[src/rtl/stopwatch_pkg.sv]
// Shared types and constants for the mm:ss stopwatch control path.
package stopwatch_pkg;

    localparam int unsigned SCAN_W  = 2;
    localparam int unsigned DIGIT_W = 4;
    localparam int unsigned PRESC_W = 7;

    // Highest legal value of a units digit and of a tens digit
    localparam logic [DIGIT_W-1:0] BCD_UNITS_MAX = 4'd9;
    localparam logic [DIGIT_W-1:0] BCD_TENS_MAX  = 4'd5;

    // Digit index driven on scan_sel
    localparam logic [SCAN_W-1:0] DIG_SEC0 = 2'd0;
    localparam logic [SCAN_W-1:0] DIG_SEC1 = 2'd1;
    localparam logic [SCAN_W-1:0] DIG_MIN0 = 2'd2;
    localparam logic [SCAN_W-1:0] DIG_MIN1 = 2'd3;

    typedef enum logic [1:0] {
        IDLE  = 2'd0,
        RUN   = 2'd1,
        PAUSE = 2'd2,
        LAP   = 2'd3
    } sw_state_t;

    typedef struct packed {
        logic [DIGIT_W-1:0] min1;
        logic [DIGIT_W-1:0] min0;
        logic [DIGIT_W-1:0] sec1;
        logic [DIGIT_W-1:0] sec0;
    } bcd_time_t;

    typedef struct packed {
        logic               carry;
        logic [DIGIT_W-1:0] digit;
    } bcd_step_t;

    // One BCD digit stage: wraps to 0 and carries at (or beyond) its limit
    function automatic bcd_step_t bcd_step(input logic [DIGIT_W-1:0] d,
                                           input logic [DIGIT_W-1:0] lim,
                                           input logic               inc);
        bcd_step_t r;
        r.carry = 1'b0;
        r.digit = d;
        if (inc) begin
            if (d >= lim) begin
                r.carry = 1'b1;
                r.digit = '0;
            end else begin
                r.digit = d + DIGIT_W'(1);
            end
        end
        return r;
    endfunction

endpackage

[src/rtl/stopwatch_ctrl_if.sv]
// Button/tick inputs and display-side outputs of the stopwatch controller.
interface stopwatch_ctrl_if;
    import stopwatch_pkg::*;

    logic               tick_100hz;
    logic               scan_tick;
    logic               start_stop;
    logic               lap;
    logic               clear;
    logic [DIGIT_W-1:0] sec0;
    logic [DIGIT_W-1:0] sec1;
    logic [DIGIT_W-1:0] min0;
    logic [DIGIT_W-1:0] min1;
    logic               lap_or_not;
    logic               count_en;
    logic [SCAN_W-1:0]  scan_sel;
    logic               rollover;

    // Button/time-base side
    modport master (
        output tick_100hz, scan_tick, start_stop, lap, clear,
        input  sec0, sec1, min0, min1, lap_or_not, count_en, scan_sel, rollover
    );

    // Stopwatch controller side
    modport slave (
        input  tick_100hz, scan_tick, start_stop, lap, clear,
        output sec0, sec1, min0, min1, lap_or_not, count_en, scan_sel, rollover
    );

endinterface

[src/rtl/bcd_time_counter.sv]
// Prescaler plus mm:ss BCD cascade; clear zeroes both, rollover flags 59:59 -> 00:00.
module bcd_time_counter
    import stopwatch_pkg::*;
#(
    parameter int unsigned PRESCALE = 100
) (
    input  logic      clk,
    input  logic      rst,
    input  logic      en,
    input  logic      clr,
    input  logic      tick,
    output bcd_time_t count,
    output logic      rollover
);

    logic [PRESC_W-1:0] presc;
    logic               sec_inc_c;
    bcd_step_t          s0_c;
    bcd_step_t          s1_c;
    bcd_step_t          m0_c;
    bcd_step_t          m1_c;

    assign sec_inc_c = en && tick && (presc == PRESC_W'(PRESCALE - 1));

    // Next digit values; each stage increments only on the carry of the one below
    always_comb begin
        s0_c = bcd_step(count.sec0, BCD_UNITS_MAX, sec_inc_c);
        s1_c = bcd_step(count.sec1, BCD_TENS_MAX,  s0_c.carry);
        m0_c = bcd_step(count.min0, BCD_UNITS_MAX, s1_c.carry);
        m1_c = bcd_step(count.min1, BCD_TENS_MAX,  m0_c.carry);
    end

    // Prescaler, digit and rollover registers
    always_ff @(posedge clk) begin
        if (rst || clr) begin
            presc    <= '0;
            count    <= '0;
            rollover <= 1'b0;
        end else begin
            rollover <= m1_c.carry;
            if (en && tick) begin
                if (sec_inc_c) begin
                    presc <= '0;
                end else begin
                    presc <= presc + PRESC_W'(1);
                end
            end
            count.sec0 <= s0_c.digit;
            count.sec1 <= s1_c.digit;
            count.min0 <= m0_c.digit;
            count.min1 <= m1_c.digit;
        end
    end

endmodule

[src/rtl/stopwatch_ctrl.sv]
// Stopwatch control FSM, digit-scan counter and time base instance.
module stopwatch_ctrl
    import stopwatch_pkg::*;
#(
    parameter int unsigned PRESCALE = 100
) (
    input  logic           clk,
    input  logic           rst,
    stopwatch_ctrl_if.slave bus
);

    sw_state_t         state;
    logic              count_en;
    logic              lap_or_not;
    logic [SCAN_W-1:0] scan_sel;
    logic              zero_c;
    bcd_time_t         count;
    logic              rollover;

    // Clear only acts from PAUSE, and it zeroes the time base on the same edge
    assign zero_c = (state == PAUSE) && bus.clear;

    // FSM; count_en/lap_or_not are registered together with the state they decode
    always_ff @(posedge clk) begin
        if (rst) begin
            state      <= IDLE;
            count_en   <= 1'b0;
            lap_or_not <= 1'b1;
        end else begin
            unique case (state)
                IDLE: begin
                    if (bus.start_stop) begin
                        state    <= RUN;
                        count_en <= 1'b1;
                    end
                end
                RUN: begin
                    if (bus.start_stop) begin
                        state    <= PAUSE;
                        count_en <= 1'b0;
                    end else if (bus.lap) begin
                        state      <= LAP;
                        lap_or_not <= 1'b0;
                    end
                end
                LAP: begin
                    if (bus.start_stop) begin
                        state      <= PAUSE;
                        count_en   <= 1'b0;
                        lap_or_not <= 1'b1;
                    end else if (bus.lap) begin
                        state      <= RUN;
                        lap_or_not <= 1'b1;
                    end
                end
                PAUSE: begin
                    if (bus.clear) begin
                        state <= IDLE;
                    end else if (bus.start_stop) begin
                        state    <= RUN;
                        count_en <= 1'b1;
                    end
                end
                default: begin
                    state      <= IDLE;
                    count_en   <= 1'b0;
                    lap_or_not <= 1'b1;
                end
            endcase
        end
    end

    // Free-running digit scan, modulo 4, independent of the FSM
    always_ff @(posedge clk) begin
        if (rst) begin
            scan_sel <= DIG_SEC0;
        end else if (bus.scan_tick) begin
            scan_sel <= (scan_sel == DIG_MIN1) ? DIG_SEC0 : scan_sel + SCAN_W'(1);
        end
    end

    bcd_time_counter #(
        .PRESCALE (PRESCALE)
    ) u_time (
        .clk      (clk),
        .rst      (rst),
        .en       (count_en),
        .clr      (zero_c),
        .tick     (bus.tick_100hz),
        .count    (count),
        .rollover (rollover)
    );

    assign bus.sec0       = count.sec0;
    assign bus.sec1       = count.sec1;
    assign bus.min0       = count.min0;
    assign bus.min1       = count.min1;
    assign bus.count_en   = count_en;
    assign bus.lap_or_not = lap_or_not;
    assign bus.scan_sel   = scan_sel;
    assign bus.rollover   = rollover;

endmodule

[src/flat_wrapper.sv]
// flat-port wrapper written by rule: the top's interface ports become plain ports
module stopwatch_ctrl_flat import stopwatch_pkg::*;
#(
    parameter int unsigned PRESCALE = 100
)
  (clk, rst, bus_tick_100hz, bus_scan_tick, bus_start_stop, bus_lap, bus_clear, bus_sec0, bus_sec1, bus_min0, bus_min1, bus_lap_or_not, bus_count_en, bus_scan_sel, bus_rollover);
  stopwatch_ctrl_if bus_i ();
  input  logic clk;
  input  logic rst;
  input wire logic [$bits(bus_i.tick_100hz)-1:0] bus_tick_100hz;
  input wire logic [$bits(bus_i.scan_tick)-1:0] bus_scan_tick;
  input wire logic [$bits(bus_i.start_stop)-1:0] bus_start_stop;
  input wire logic [$bits(bus_i.lap)-1:0] bus_lap;
  input wire logic [$bits(bus_i.clear)-1:0] bus_clear;
  output wire logic [$bits(bus_i.sec0)-1:0] bus_sec0;
  output wire logic [$bits(bus_i.sec1)-1:0] bus_sec1;
  output wire logic [$bits(bus_i.min0)-1:0] bus_min0;
  output wire logic [$bits(bus_i.min1)-1:0] bus_min1;
  output wire logic [$bits(bus_i.lap_or_not)-1:0] bus_lap_or_not;
  output wire logic [$bits(bus_i.count_en)-1:0] bus_count_en;
  output wire logic [$bits(bus_i.scan_sel)-1:0] bus_scan_sel;
  output wire logic [$bits(bus_i.rollover)-1:0] bus_rollover;
  assign bus_i.tick_100hz = bus_tick_100hz;
  assign bus_i.scan_tick = bus_scan_tick;
  assign bus_i.start_stop = bus_start_stop;
  assign bus_i.lap = bus_lap;
  assign bus_i.clear = bus_clear;
  assign bus_sec0 = bus_i.sec0;
  assign bus_sec1 = bus_i.sec1;
  assign bus_min0 = bus_i.min0;
  assign bus_min1 = bus_i.min1;
  assign bus_lap_or_not = bus_i.lap_or_not;
  assign bus_count_en = bus_i.count_en;
  assign bus_scan_sel = bus_i.scan_sel;
  assign bus_rollover = bus_i.rollover;
  stopwatch_ctrl #(.PRESCALE(PRESCALE)) u_core (.clk(clk), .rst(rst), .bus(bus_i));
endmodule
[config.mk]
export PLATFORM = asap7
export DESIGN_NAME = stopwatch_ctrl_flat
export DESIGN_NICKNAME = d
export VERILOG_FILES = /design/src/rtl/stopwatch_pkg.sv /design/src/rtl/stopwatch_ctrl_if.sv /design/src/rtl/bcd_time_counter.sv /design/src/rtl/stopwatch_ctrl.sv /design/src/flat_wrapper.sv
export SDC_FILE = /design/constraint.sdc
export NUM_CORES = 1
export LEC_CHECK = 0
export BUFFER_PORTS_ARGS = -buffer_cell BUFx2_ASAP7_75t_R
export CORE_MARGIN = 1
export CORE_UTILIZATION = 50
export CORNER = TC
export DETAILED_ROUTE_END_ITERATION = 7
export GPL_TIMING_DRIVEN = 1
export HOLD_SLACK_MARGIN = 3.0
export PLACE_DENSITY = 0.73
export SYNTH_ARGS = -nofsm -noshare
export SYNTH_HDL_FRONTEND = slang
export SYNTH_SLANG_ARGS = --single-unit
[constraint.sdc]
# times in ps, capacitances in fF
create_clock -name clk -period 353 [get_ports clk]
set_input_delay 17.65 -clock clk [delete_from_list [all_inputs] [get_ports clk]]
set_output_delay 17.65 -clock clk [all_outputs]
set_load 3 [all_outputs]
# == After elaboration in Yosys (flattened, before gate mapping) ==
# Cells that the tools add are included.
# op_classes
bitwise,1
n_eq_ne,11
n_addsub,6
shift,0
div_mod_pow,0
mul,0
n_reduce_logical,11
n_lt_le_gt_ge,4
mux,29
# ops
operator,n
adder 4 x 1 -> 4 bit (second input constant),4
2-to-1 mux 4 bit,4
2-to-1 mux 5 bit,3
2-to-1 mux 2 bit,7
2-to-1 mux 1 bit,11
greater-or-equal comparator 4 x 3 -> 1 bit (second input constant),2
greater-or-equal comparator 4 bit (second input constant),2
one-hot mux 2 bit (4 select lines),1
adder 7 x 1 -> 7 bit (second input constant),1
== test 7 bit (second input constant),1
2-to-1 mux 7 bit,1
== test 2 bit (second input constant),3
!= test 2 bit (second input constant),3
!= test 3 bit (second input constant),2
AND reduction 2 bit,2
AND reduction 4 bit,1
OR reduction 2 bit,2
logical AND 1 bit,3
one-hot mux 1 bit (3 select lines),1
adder 2 x 1 -> 2 bit (second input constant),1
== test 2 x 1 -> 1 bit (second input constant),1
zero test 2 bit,1
!= test 2 x 1 -> 1 bit (second input constant),1
one-hot mux 1 bit (2 select lines),1
3 further kinds,3
# word_totals
elab_cells,72
latchBits,0
mem_bits_ro,0
ram_bits,0
regBits,30
n_memories,0

# == Longest topological paths before layout ==
# Gate-level depths: netlist (run 1).
# depth
ltp_word,7
ltp_mapped,6

# == Hierarchy ==
# A second synthesis (run 1) with hierarchy kept.
# unflattened
cells_unflattened,187
hier_area_um2,22.920
# modules_own_cells
module,cells_per_inst,area_each_um2,n_inst
bcd_time_counter,150,18.429,1
stopwatch_ctrl,37,4.491,1

# == Least setup slack after synthesis (run 1) ==
# OpenSTA, ideal clock, no wires.
# synth_timing
path_kind,reg-to-reg
start,register u_core.u_time.count[3] (netlist name)
end,register u_core.u_time.count[10] (netlist name)
required_ps,346.2
arrival_time_ps,239.8
n_path_buf,0
synth_period_minus_slack_ps,246.6
stages_incl_launch_ff,5
slack_ps,106.4
setup_time_ps,6.8
cell_sequence,DFFHQNx1 AO31x2 OR5x2 OR4x1 OA211x2
# synth_between
elab_chain_len,4
# synth_rtl
item,line_no,source
greater-or-equal comparator 4 bit,stopwatch_pkg.sv:45,if (d >= lim) begin
2-to-1 mux 1 bit,stopwatch_pkg.sv:45,
2-to-1 mux 5 bit (2 in a row),stopwatch_pkg.sv:44,if (inc) begin
# No other way between the ends.
# A chain may end at the register's enable or synchronous reset.

# == Worst setup path in the final report (run 1) ==
# layout_timing
start,register u_core.state[0]
end,register u_core.u_time.rollover
# layout_between
elab_chain_len,4
# layout_rtl
item,line_no,source
"start, declared",stopwatch_ctrl.sv:12,sw_state_t state;
"start signal, assigned",stopwatch_ctrl.sv:26,state <= IDLE;
"start signal, assigned",stopwatch_ctrl.sv:33,state <= RUN;
"start signal, assigned",stopwatch_ctrl.sv:39,state <= PAUSE;
== test 2 bit,stopwatch_ctrl.sv:21,assign zero_c = (state == PAUSE) && bus.clear;
logical AND 1 bit,stopwatch_ctrl.sv:21,
logical OR 1 bit,bcd_time_counter.sv:35,if (rst || clr) begin
OR reduction 2 bit (no line),--,
"end signal, assigned",bcd_time_counter.sv:40,rollover <= m1_c.carry;
"end, declared",bcd_time_counter.sv:13,output logic rollover
# No other way between the ends.

==> qor.log, run 1 <==
[die] Placement Rows 24
[finish] post-route non-filler standard cell count 264
[cts] clock input transition at the sequential cells of the worst setup and hold paths 50 ps
[timing] final setup violation count 0
[place] GP Congestion 0.548
[timing] setup repair after global routing missed its margin false
[place] number of port buffers 25
[finish] Util after Layout 60.5%
[drt] sum of routed wire length over all layers 440 µm
[cts] count of buffers added by post-CTS timing repair for setup 0
[setup_path] slack of the worst reg-to-reg path 82 ps
[setup_path] Worst setup endpoint u_core.u_time.rollover$_SDFF_PP0_
[yosys] top cell type by total area after synthesis DFFHQNx1
[grt] number of global-route vias before repair 1692
[drt] routed length on M2 161 µm
[drt] Routed wire per std cell 1.67 µm
[finish] Area Overhead vs Synth 14.6%
[power_and_ir_drop] worst IR drop on VDD 0.00164 V
[yosys] Synth top area share 35.6%
[yosys] most area-consuming cells after synthesis DFFHQNx1, AND3x1, INVx1, AO21x1, NOR2x1
[timing] Max Clk Rate 3.68 GHz
[timing] smallest setup slack after layout 81.5 ps
[die] DIE AREA 76.9 µm²
[drt] number of iterations in the first detailed-routing pass 4
[setup_path] Critical Setup Path Class reg -> reg
[place] Setup WS pre-CTS 88.7 ps
[place] placed cells 253
[yosys] post-synthesis instance total 189
[drt] Iteration-0 DRC Markers 43
[timing] total count of max-transition violations in the final report 0
[timing] part of the cycle the worst path needs 76.9%
[grt] global-route wire length before repair 726 µm
[setup_path] RR Startpoint u_core.state[0]$_SDFFE_PP0P_
[drt] M4 Wirelength 43 µm
[grt] global routing usage summed across all routing layers 7.16%
[cts] Resized Gates After CTS 0
[setup_path] endpoint of the most critical register-to-register path u_core.u_time.rollover$_SDFF_PP0_
[flow_run] max_cap viols 0
[timing] final critical path time including I/O delays and setup 271 ps
[cts] clock latency reported for the late side of the worst-skew pair 54 ps
[yosys] Syn. warnings 1
[power_and_ir_drop] areal power density over the cells 6030 mW/mm²
[grt] pin count of the biggest net entering global routing 30
[cts] clock root buffer BUFx2
[drt] via/cell ratio 6.77
[drt] antenna-violating nets left 0
[yosys] netlist area before placement 22.9 µm²
[cts] clock tree from TritonCTS done
[min_path] Cells on Worst Hold Path 4
[setup_path] beginning of the critical path u_core.state[0]$_SDFFE_PP0P_
[drt] Vias 1788
[place] cell area after placement 25.4 µm²
[setup_path] maximum net fanout on the critical path 29
[yosys] Synth Area per Inst 0.121 µm²
[cts] depth of the CTS H-tree 1
[place] half-perimeter wire length of the detailed placement result 331 µm
[timing] headroom to the max-slew limit 69.6%
[setup_path] Worst EP required 393 ps
[drt] DRC violation count after routing 0
[finish] share of post-route cells with drive strength above 1 33.8%
[setup_path] startpoint class of the critical path register
[die] I/O pin cnt 28
[run_status] run status finished, final reports clean
[timing] Sum Neg Setup Slack 0 ps
[min_path] min-delay worst type in -> reg
[yosys] Netlist cell types 28
[die] vertical extent of the die 8.77 µm
[yosys] register bit total from synthesis 28
[finish] antenna diode count 0
[yosys] post-synthesis sequential area ratio 35.6%
[timing] final-report hold violation count 0
[drt] top layer in use M5
[die] Placeable Area 43.4 µm²
[finish] Final nets 224
[die] Starting Density 52.8%
[setup_path] worst reg-to-reg path cell count 4
[setup_path] kind of end point of the critical path register
[timing] clock skew after layout 5.08 ps
[grt] total congestion overflow after global routing 0
[finish] cell area after layout 26.2 µm²
[die] Die X 8.77 µm
[cts] cts bufs inserted 3
[drt] M3 wire length 226 µm
[setup_path] CP Data Arrival Time 312 ps
[timing] transition time at the pin with the least slew margin 97.2 ps
[cts] number of clock sinks seen by CTS 28
[cts] maximum buffer depth of the clock tree 2
[power_and_ir_drop] Leak Pwr 23.3 nW
==> cell families (layout without fill, tap and decap cells) <==
kind of cell | after synthesis | count (layout) | synth area share, %
other cells | 1 | 2 | 0.191
xor+xnor | 2 | 2 | 1.40
flops | 28 | 28 | 35.6
compound gates | 39 | 39 | 20.5
simple gates | 82 | 82 | 33.7
buf+inv | 37 | 63 | 8.59
==> cells in the mapped netlist, drive strengths merged <==
cell type  number
AND4            6
OA31            3
OR2             5
AO31            2
BUF            10
DFFHQN         28
OAI21           3
AO21           12
NAND2           8
AOI21           1
TIELO           1
XNOR2           2
INV            27
OR3            11
NOR2           11
AO32            4
AND3           13
AND5            7
OR4             7
AND2           10
OA211           7
AO22            2
OR5             4
OA21            5
==> flip-flops by register name (all words and copies together) (netlist names) <==
name                    flops
u_core.bus.lap_or_not       1
u_core.state                2
u_core.u_time.rollover      1
u_core.bus.count_en         1
u_core.bus.scan_sel         2
u_core.u_time.presc         7
u_core.u_time.count        14
==> where the power goes <==
group / switching, W / total [W] / internal [W]
registers: 0.00000226 / 0.0000978 / 0.0000955
logic: 0.00000918 / 0.0000170 / 0.00000783
clock network: 0.0000294 / 0.0000435 / 0.0000140
==> metal layers <==
layer,GRT usage (%),vias up
M1,-,724
M2,15.4,937
M3,15.0,111
M4,2.36,16
M5,1.68,0
M6,0,0
M7,0,-
==> cells in the final DEF (no fill, tap or decap), types with 2 or more instances in the layout <==
master / instances
OA21x2: 5
NAND2x1: 8
OA31x2: 3
OR2x2: 5
BUFx2: 35
DFFHQNx1: 28
NOR2x1: 11
AO31x2: 2
TIELOx1: 2
OR3x1: 11
AND3x1: 13
AO32x1: 4
OAI21x1: 3
XNOR2x2: 2
INVx1: 26
OR5x1: 3
AO22x1: 2
OA211x2: 7
AO21x1: 12
OR4x1: 6
AND2x2: 10
AND4x1: 6
AND5x1: 7
==> metrics by stage <==
stage               total power [W]  hold WS (ps)
floorplan                  0.000115          12.4
global placement           0.000117          35.8
detailed placement         0.000118          36.9
CTS                        0.000158          3.46
global route               0.000161          3.90
finish                     0.000158          2.77
==> final cells by class <==
type | count | area, µm²
tie cells | 2 | 0.0875
inverters | 27 | 1.20
well taps | 48 | 1.40
flip-flops and latches | 28 | 8.16
multi-input cells | 123 | 12.7
fillers | 241 | 17.1
repair buffers | 32 | 2.33
clock buffers | 4 | 0.335
==> worst min path at each step <==
stage	start	end	slack (ps)
after CTS	bus_lap	u_core.bus.lap_or_not$_SDFFE_PP1P_	3
after detailed placement	rst	u_core.state[1]$_SDFFE_PP0P_	37
after global routing	bus_lap	u_core.bus.lap_or_not$_SDFFE_PP1P_	4
after floorplan	rst	u_core.state[1]$_SDFFE_PP0P_	12
final	bus_lap	u_core.bus.lap_or_not$_SDFFE_PP1P_	3
after global placement	rst	u_core.state[1]$_SDFFE_PP0P_	36
==> critical path, stage by stage (launching register included) <==
cell and delay [ps]:
DFFHQNx1 74, INVx1 30, OA31x2 70, AND2x2 37
AND5x1 42
==> timing repair <==
item | in CTS | in global routing
endpoints found under the hold margin | 5 | 1
endpoints found under the setup margin | 0 | 0
hold buffers | 6 | 1
No activity file was read; power rests on OpenSTA's default activity.
==> run 2, diff against run 1 <==
--- a/config.mk
+++ b/config.mk
@@ -12,7 +12,7 @@
 export DETAILED_ROUTE_END_ITERATION = 7
 export GPL_TIMING_DRIVEN = 1
 export HOLD_SLACK_MARGIN = 3.0
-export PLACE_DENSITY = 0.73
+export PLACE_DENSITY = 0.76
 export SYNTH_ARGS = -nofsm -noshare
 export SYNTH_HDL_FRONTEND = slang
 export SYNTH_SLANG_ARGS = --single-unit
==> constraint.sdc (replaced) <==
# times in ps, capacitances in fF
create_clock -name clk -period 241 [get_ports clk]
set_input_delay 12.05 -clock clk [delete_from_list [all_inputs] [get_ports clk]]
set_output_delay 12.05 -clock clk [all_outputs]
set_load 3 [all_outputs]
==> run 2 against run 1 <==
- final area is 9.9% higher
- total power increased by 49%
- sequential power rose by 45%
- first-iteration DRC count grew 98%
- critical path type unchanged
- combinational power grew 85%
==> qor.log, run 2 (synthesis gave the netlist of run 1 again) <==
[run_status] run status finished, final reports clean
[setup_path] Critical Setup Path Class reg -> reg
[min_path] min-delay worst type in -> reg
[die] Die X 8.77 µm
[die] Placeable Area 43.4 µm²
[place] number of port buffers 25
[die] I/O pin cnt 28
[grt] global-route wire length before repair 786 µm
[grt] total congestion overflow after global routing 0
[setup_path] CP Data Arrival Time 294 ps
[drt] antenna-violating nets left 0
[min_path] hold path startpoint bus_tick_100hz
[setup_path] master of the slowest instance on the critical path DFFHQNx1
[drt] M3 wire length 253 µm
[die] Placement Rows 24
[timing] clock skew after layout 5.04 ps
[die] DIE AREA 76.9 µm²
[die] Starting Density 52.8%
[setup_path] RR Startpoint u_core.u_time.presc[3]$_SDFFE_PP0P_
[finish] Most flops, register u_core.u_time.count
[timing] transition time at the pin with the least slew margin 82.6 ps
[setup_path] slack of the worst reg-to-reg path 6 ps
[finish] Seq. cell area 8.16 µm²
[timing] headroom to the max-slew limit 74.2%
[finish] Largest register FFs 14
[finish] cell area after layout 28.9 µm²
[min_path] WHS Endpoint u_core.u_time.presc[0]$_SDFFE_PP0P_
[die] vertical extent of the die 8.77 µm
[power_and_ir_drop] areal power density over the cells 8190 mW/mm²
[grt] number of global-route vias before repair 1848
[cts] clock latency reported for the late side of the worst-skew pair 53 ps
[drt] Iteration-0 DRC Markers 85
[timing] Max Clk Rate 4.25 GHz
[setup_path] worst-path cell chain NAND2x1 -> OR5x2 -> OR4x1 -> OA211x2
[place] GP Congestion 0.558
[finish] footprint of the multi-input gates 12.9 µm²
[place] half-perimeter wire length of the detailed placement result 358 µm
[cts] maximum buffer depth of the clock tree 2
[timing] setup repair after global routing missed its margin false
[drt] sum of routed wire length over all layers 474 µm
[finish] antenna diode count 0
[drt] number of iterations in the first detailed-routing pass 3
[cts] clock root buffer BUFx2
[finish] number of inserted filler cells in the final layout 226
[drt] DRC violation count after routing 0
[place] cell area after placement 27.2 µm²
[cts] cts bufs inserted 3
[finish] share of post-route cells with drive strength above 1 42.2%
[drt] via/cell ratio 6.55
[timing] final-report hold violation count 0
[grt] pin count of the biggest net entering global routing 20
[timing] part of the cycle the worst path needs 97.6%
[flow_run] max_cap viols 0
[setup_path] Worst path max stage delay 75 ps
[grt] global routing usage summed across all routing layers 7.73%
[finish] Area Overhead vs Synth 26.0%
[finish] most common cell after layout, fill and taps aside BUFx2
[cts] number of clock sinks seen by CTS 28
[finish] Final nets 252
[setup_path] Worst EP required 300 ps
[drt] Routed wire per std cell 1.62 µm
[cts] depth of the CTS H-tree 1
[setup_path] kind of end point of the critical path register
[drt] routed length on M2 168 µm
[timing] final setup violation count 0
[setup_path] maximum net fanout on the critical path 7
[drt] Vias 1914
[cts] clock input transition at the sequential cells of the worst setup and hold paths 47 ps
[setup_path] endpoint of the most critical register-to-register path u_core.u_time.count[10]$_SDFFE_PP0P_
[power_and_ir_drop] Leak Pwr 28.2 nW
[drt] M4 Wirelength 44 µm
[finish] Util after Layout 66.5%
[setup_path] startpoint class of the critical path register
[finish] leading cell types in the layout, fill and taps excluded BUFx2, DFFHQNx1, INVx1, BUFx3, AND3x1
[timing] total count of max-transition violations in the final report 0
[power_and_ir_drop] worst IR drop on VDD 0.00221 V
[timing] final critical path time including I/O delays and setup 235 ps
[finish] biggest regs u_core.u_time.count: 14 flops, u_core.u_time.presc: 7 flops
[power_and_ir_drop] total power 0.000236 W
[min_path] Cells on Worst Hold Path 4
[setup_path] worst reg-to-reg path cell count 4
[cts] clock tree from TritonCTS done
run 2: worst max path at each step:
stage / startpoint / to / cells past startpoint / slack [ps]
6_report: u_core.u_time.presc[3]$_SDFFE_PP0P_ / u_core.u_time.count[10]$_SDFFE_PP0P_ / 4 / 6
3_5_place_dp: u_core.u_time.presc[6]$_SDFFE_PP0P_ / u_core.u_time.count[10]$_SDFFE_PP0P_ / 4 / 2
2_1_floorplan: u_core.u_time.count[3]$_SDFFE_PP0P_ / u_core.u_time.count[10]$_SDFFE_PP0P_ / 4 / -1
5_1_grt: u_core.u_time.presc[1]$_SDFFE_PP0P_ / u_core.u_time.count[2]$_SDFFE_PP0P_ / 4 / 1
3_3_place_gp: u_core.u_time.presc[5]$_SDFFE_PP0P_ / u_core.u_time.count[10]$_SDFFE_PP0P_ / 4 / 5
4_1_cts: u_core.u_time.presc[6]$_SDFFE_PP0P_ / u_core.u_time.count[6]$_SDFFE_PP0P_ / 4 / 0.4
run 2: stage by stage:
stage          instances  setup TNS, ps  hold WS [ps]  setup slack (ps)
6_report             292              0          7.63              5.80
5_1_grt              292              0          6.29              1.08
4_1_cts              287              0          4.30             0.429
3_5_place_dp         274              0          31.7              2.10
3_3_place_gp         274              0          30.1              4.95
2_1_floorplan        190          -1.21          6.76             -1.21
run 2: critical path: cells and delay by family (launching register included):
family / cells / cell delay [ps]
and+or+nand+nor: 3 / 130
DFF: 1 / 75
AOI/OAI and AO/OA: 1 / 36
run 2: timing repair:
item / CTS / global route
setup buffers: 0 / 5
hold buffers: 9 / 0
setup endpoints to repair: 0 / 8
gates resized for setup: 0 / 2
hold endpoints to repair: 6 / 0
run 2: layout make-up:
type | instances | share of cell area, %
Multi-Input combinational cell | 123 | 44.8
Sequential cell | 28 | 28.3
Timing Repair Buffer | 60 | 16.5
Tap cell | 48 | 4.85
Inverter | 27 | 4.14
Clock buffer | 4 | 1.16
Tie cell | 2 | 0.303
run 2: layer usage:
layer  track usage (%)  up-vias  share of wire (%)
M5                1.63        0                1.7
M1                   -      780                  -
M4                2.57       13                9.3
M7                   0        -                  0
M2                15.6      995                 35
M3                17.2      126                 53
M6                   0        0                  0
run 2: power by group:
| group | internal [W] | total (W) | switching [W] |
|---|---|---|---|
| Sequential | 0.000140 | 0.000142 | 0.00000256 |
| Combinational | 0.0000157 | 0.0000314 | 0.0000157 |
| Clock | 0.0000205 | 0.0000625 | 0.0000420 |
| Total | 0.000176 | 0.000236 | 0.0000602 |
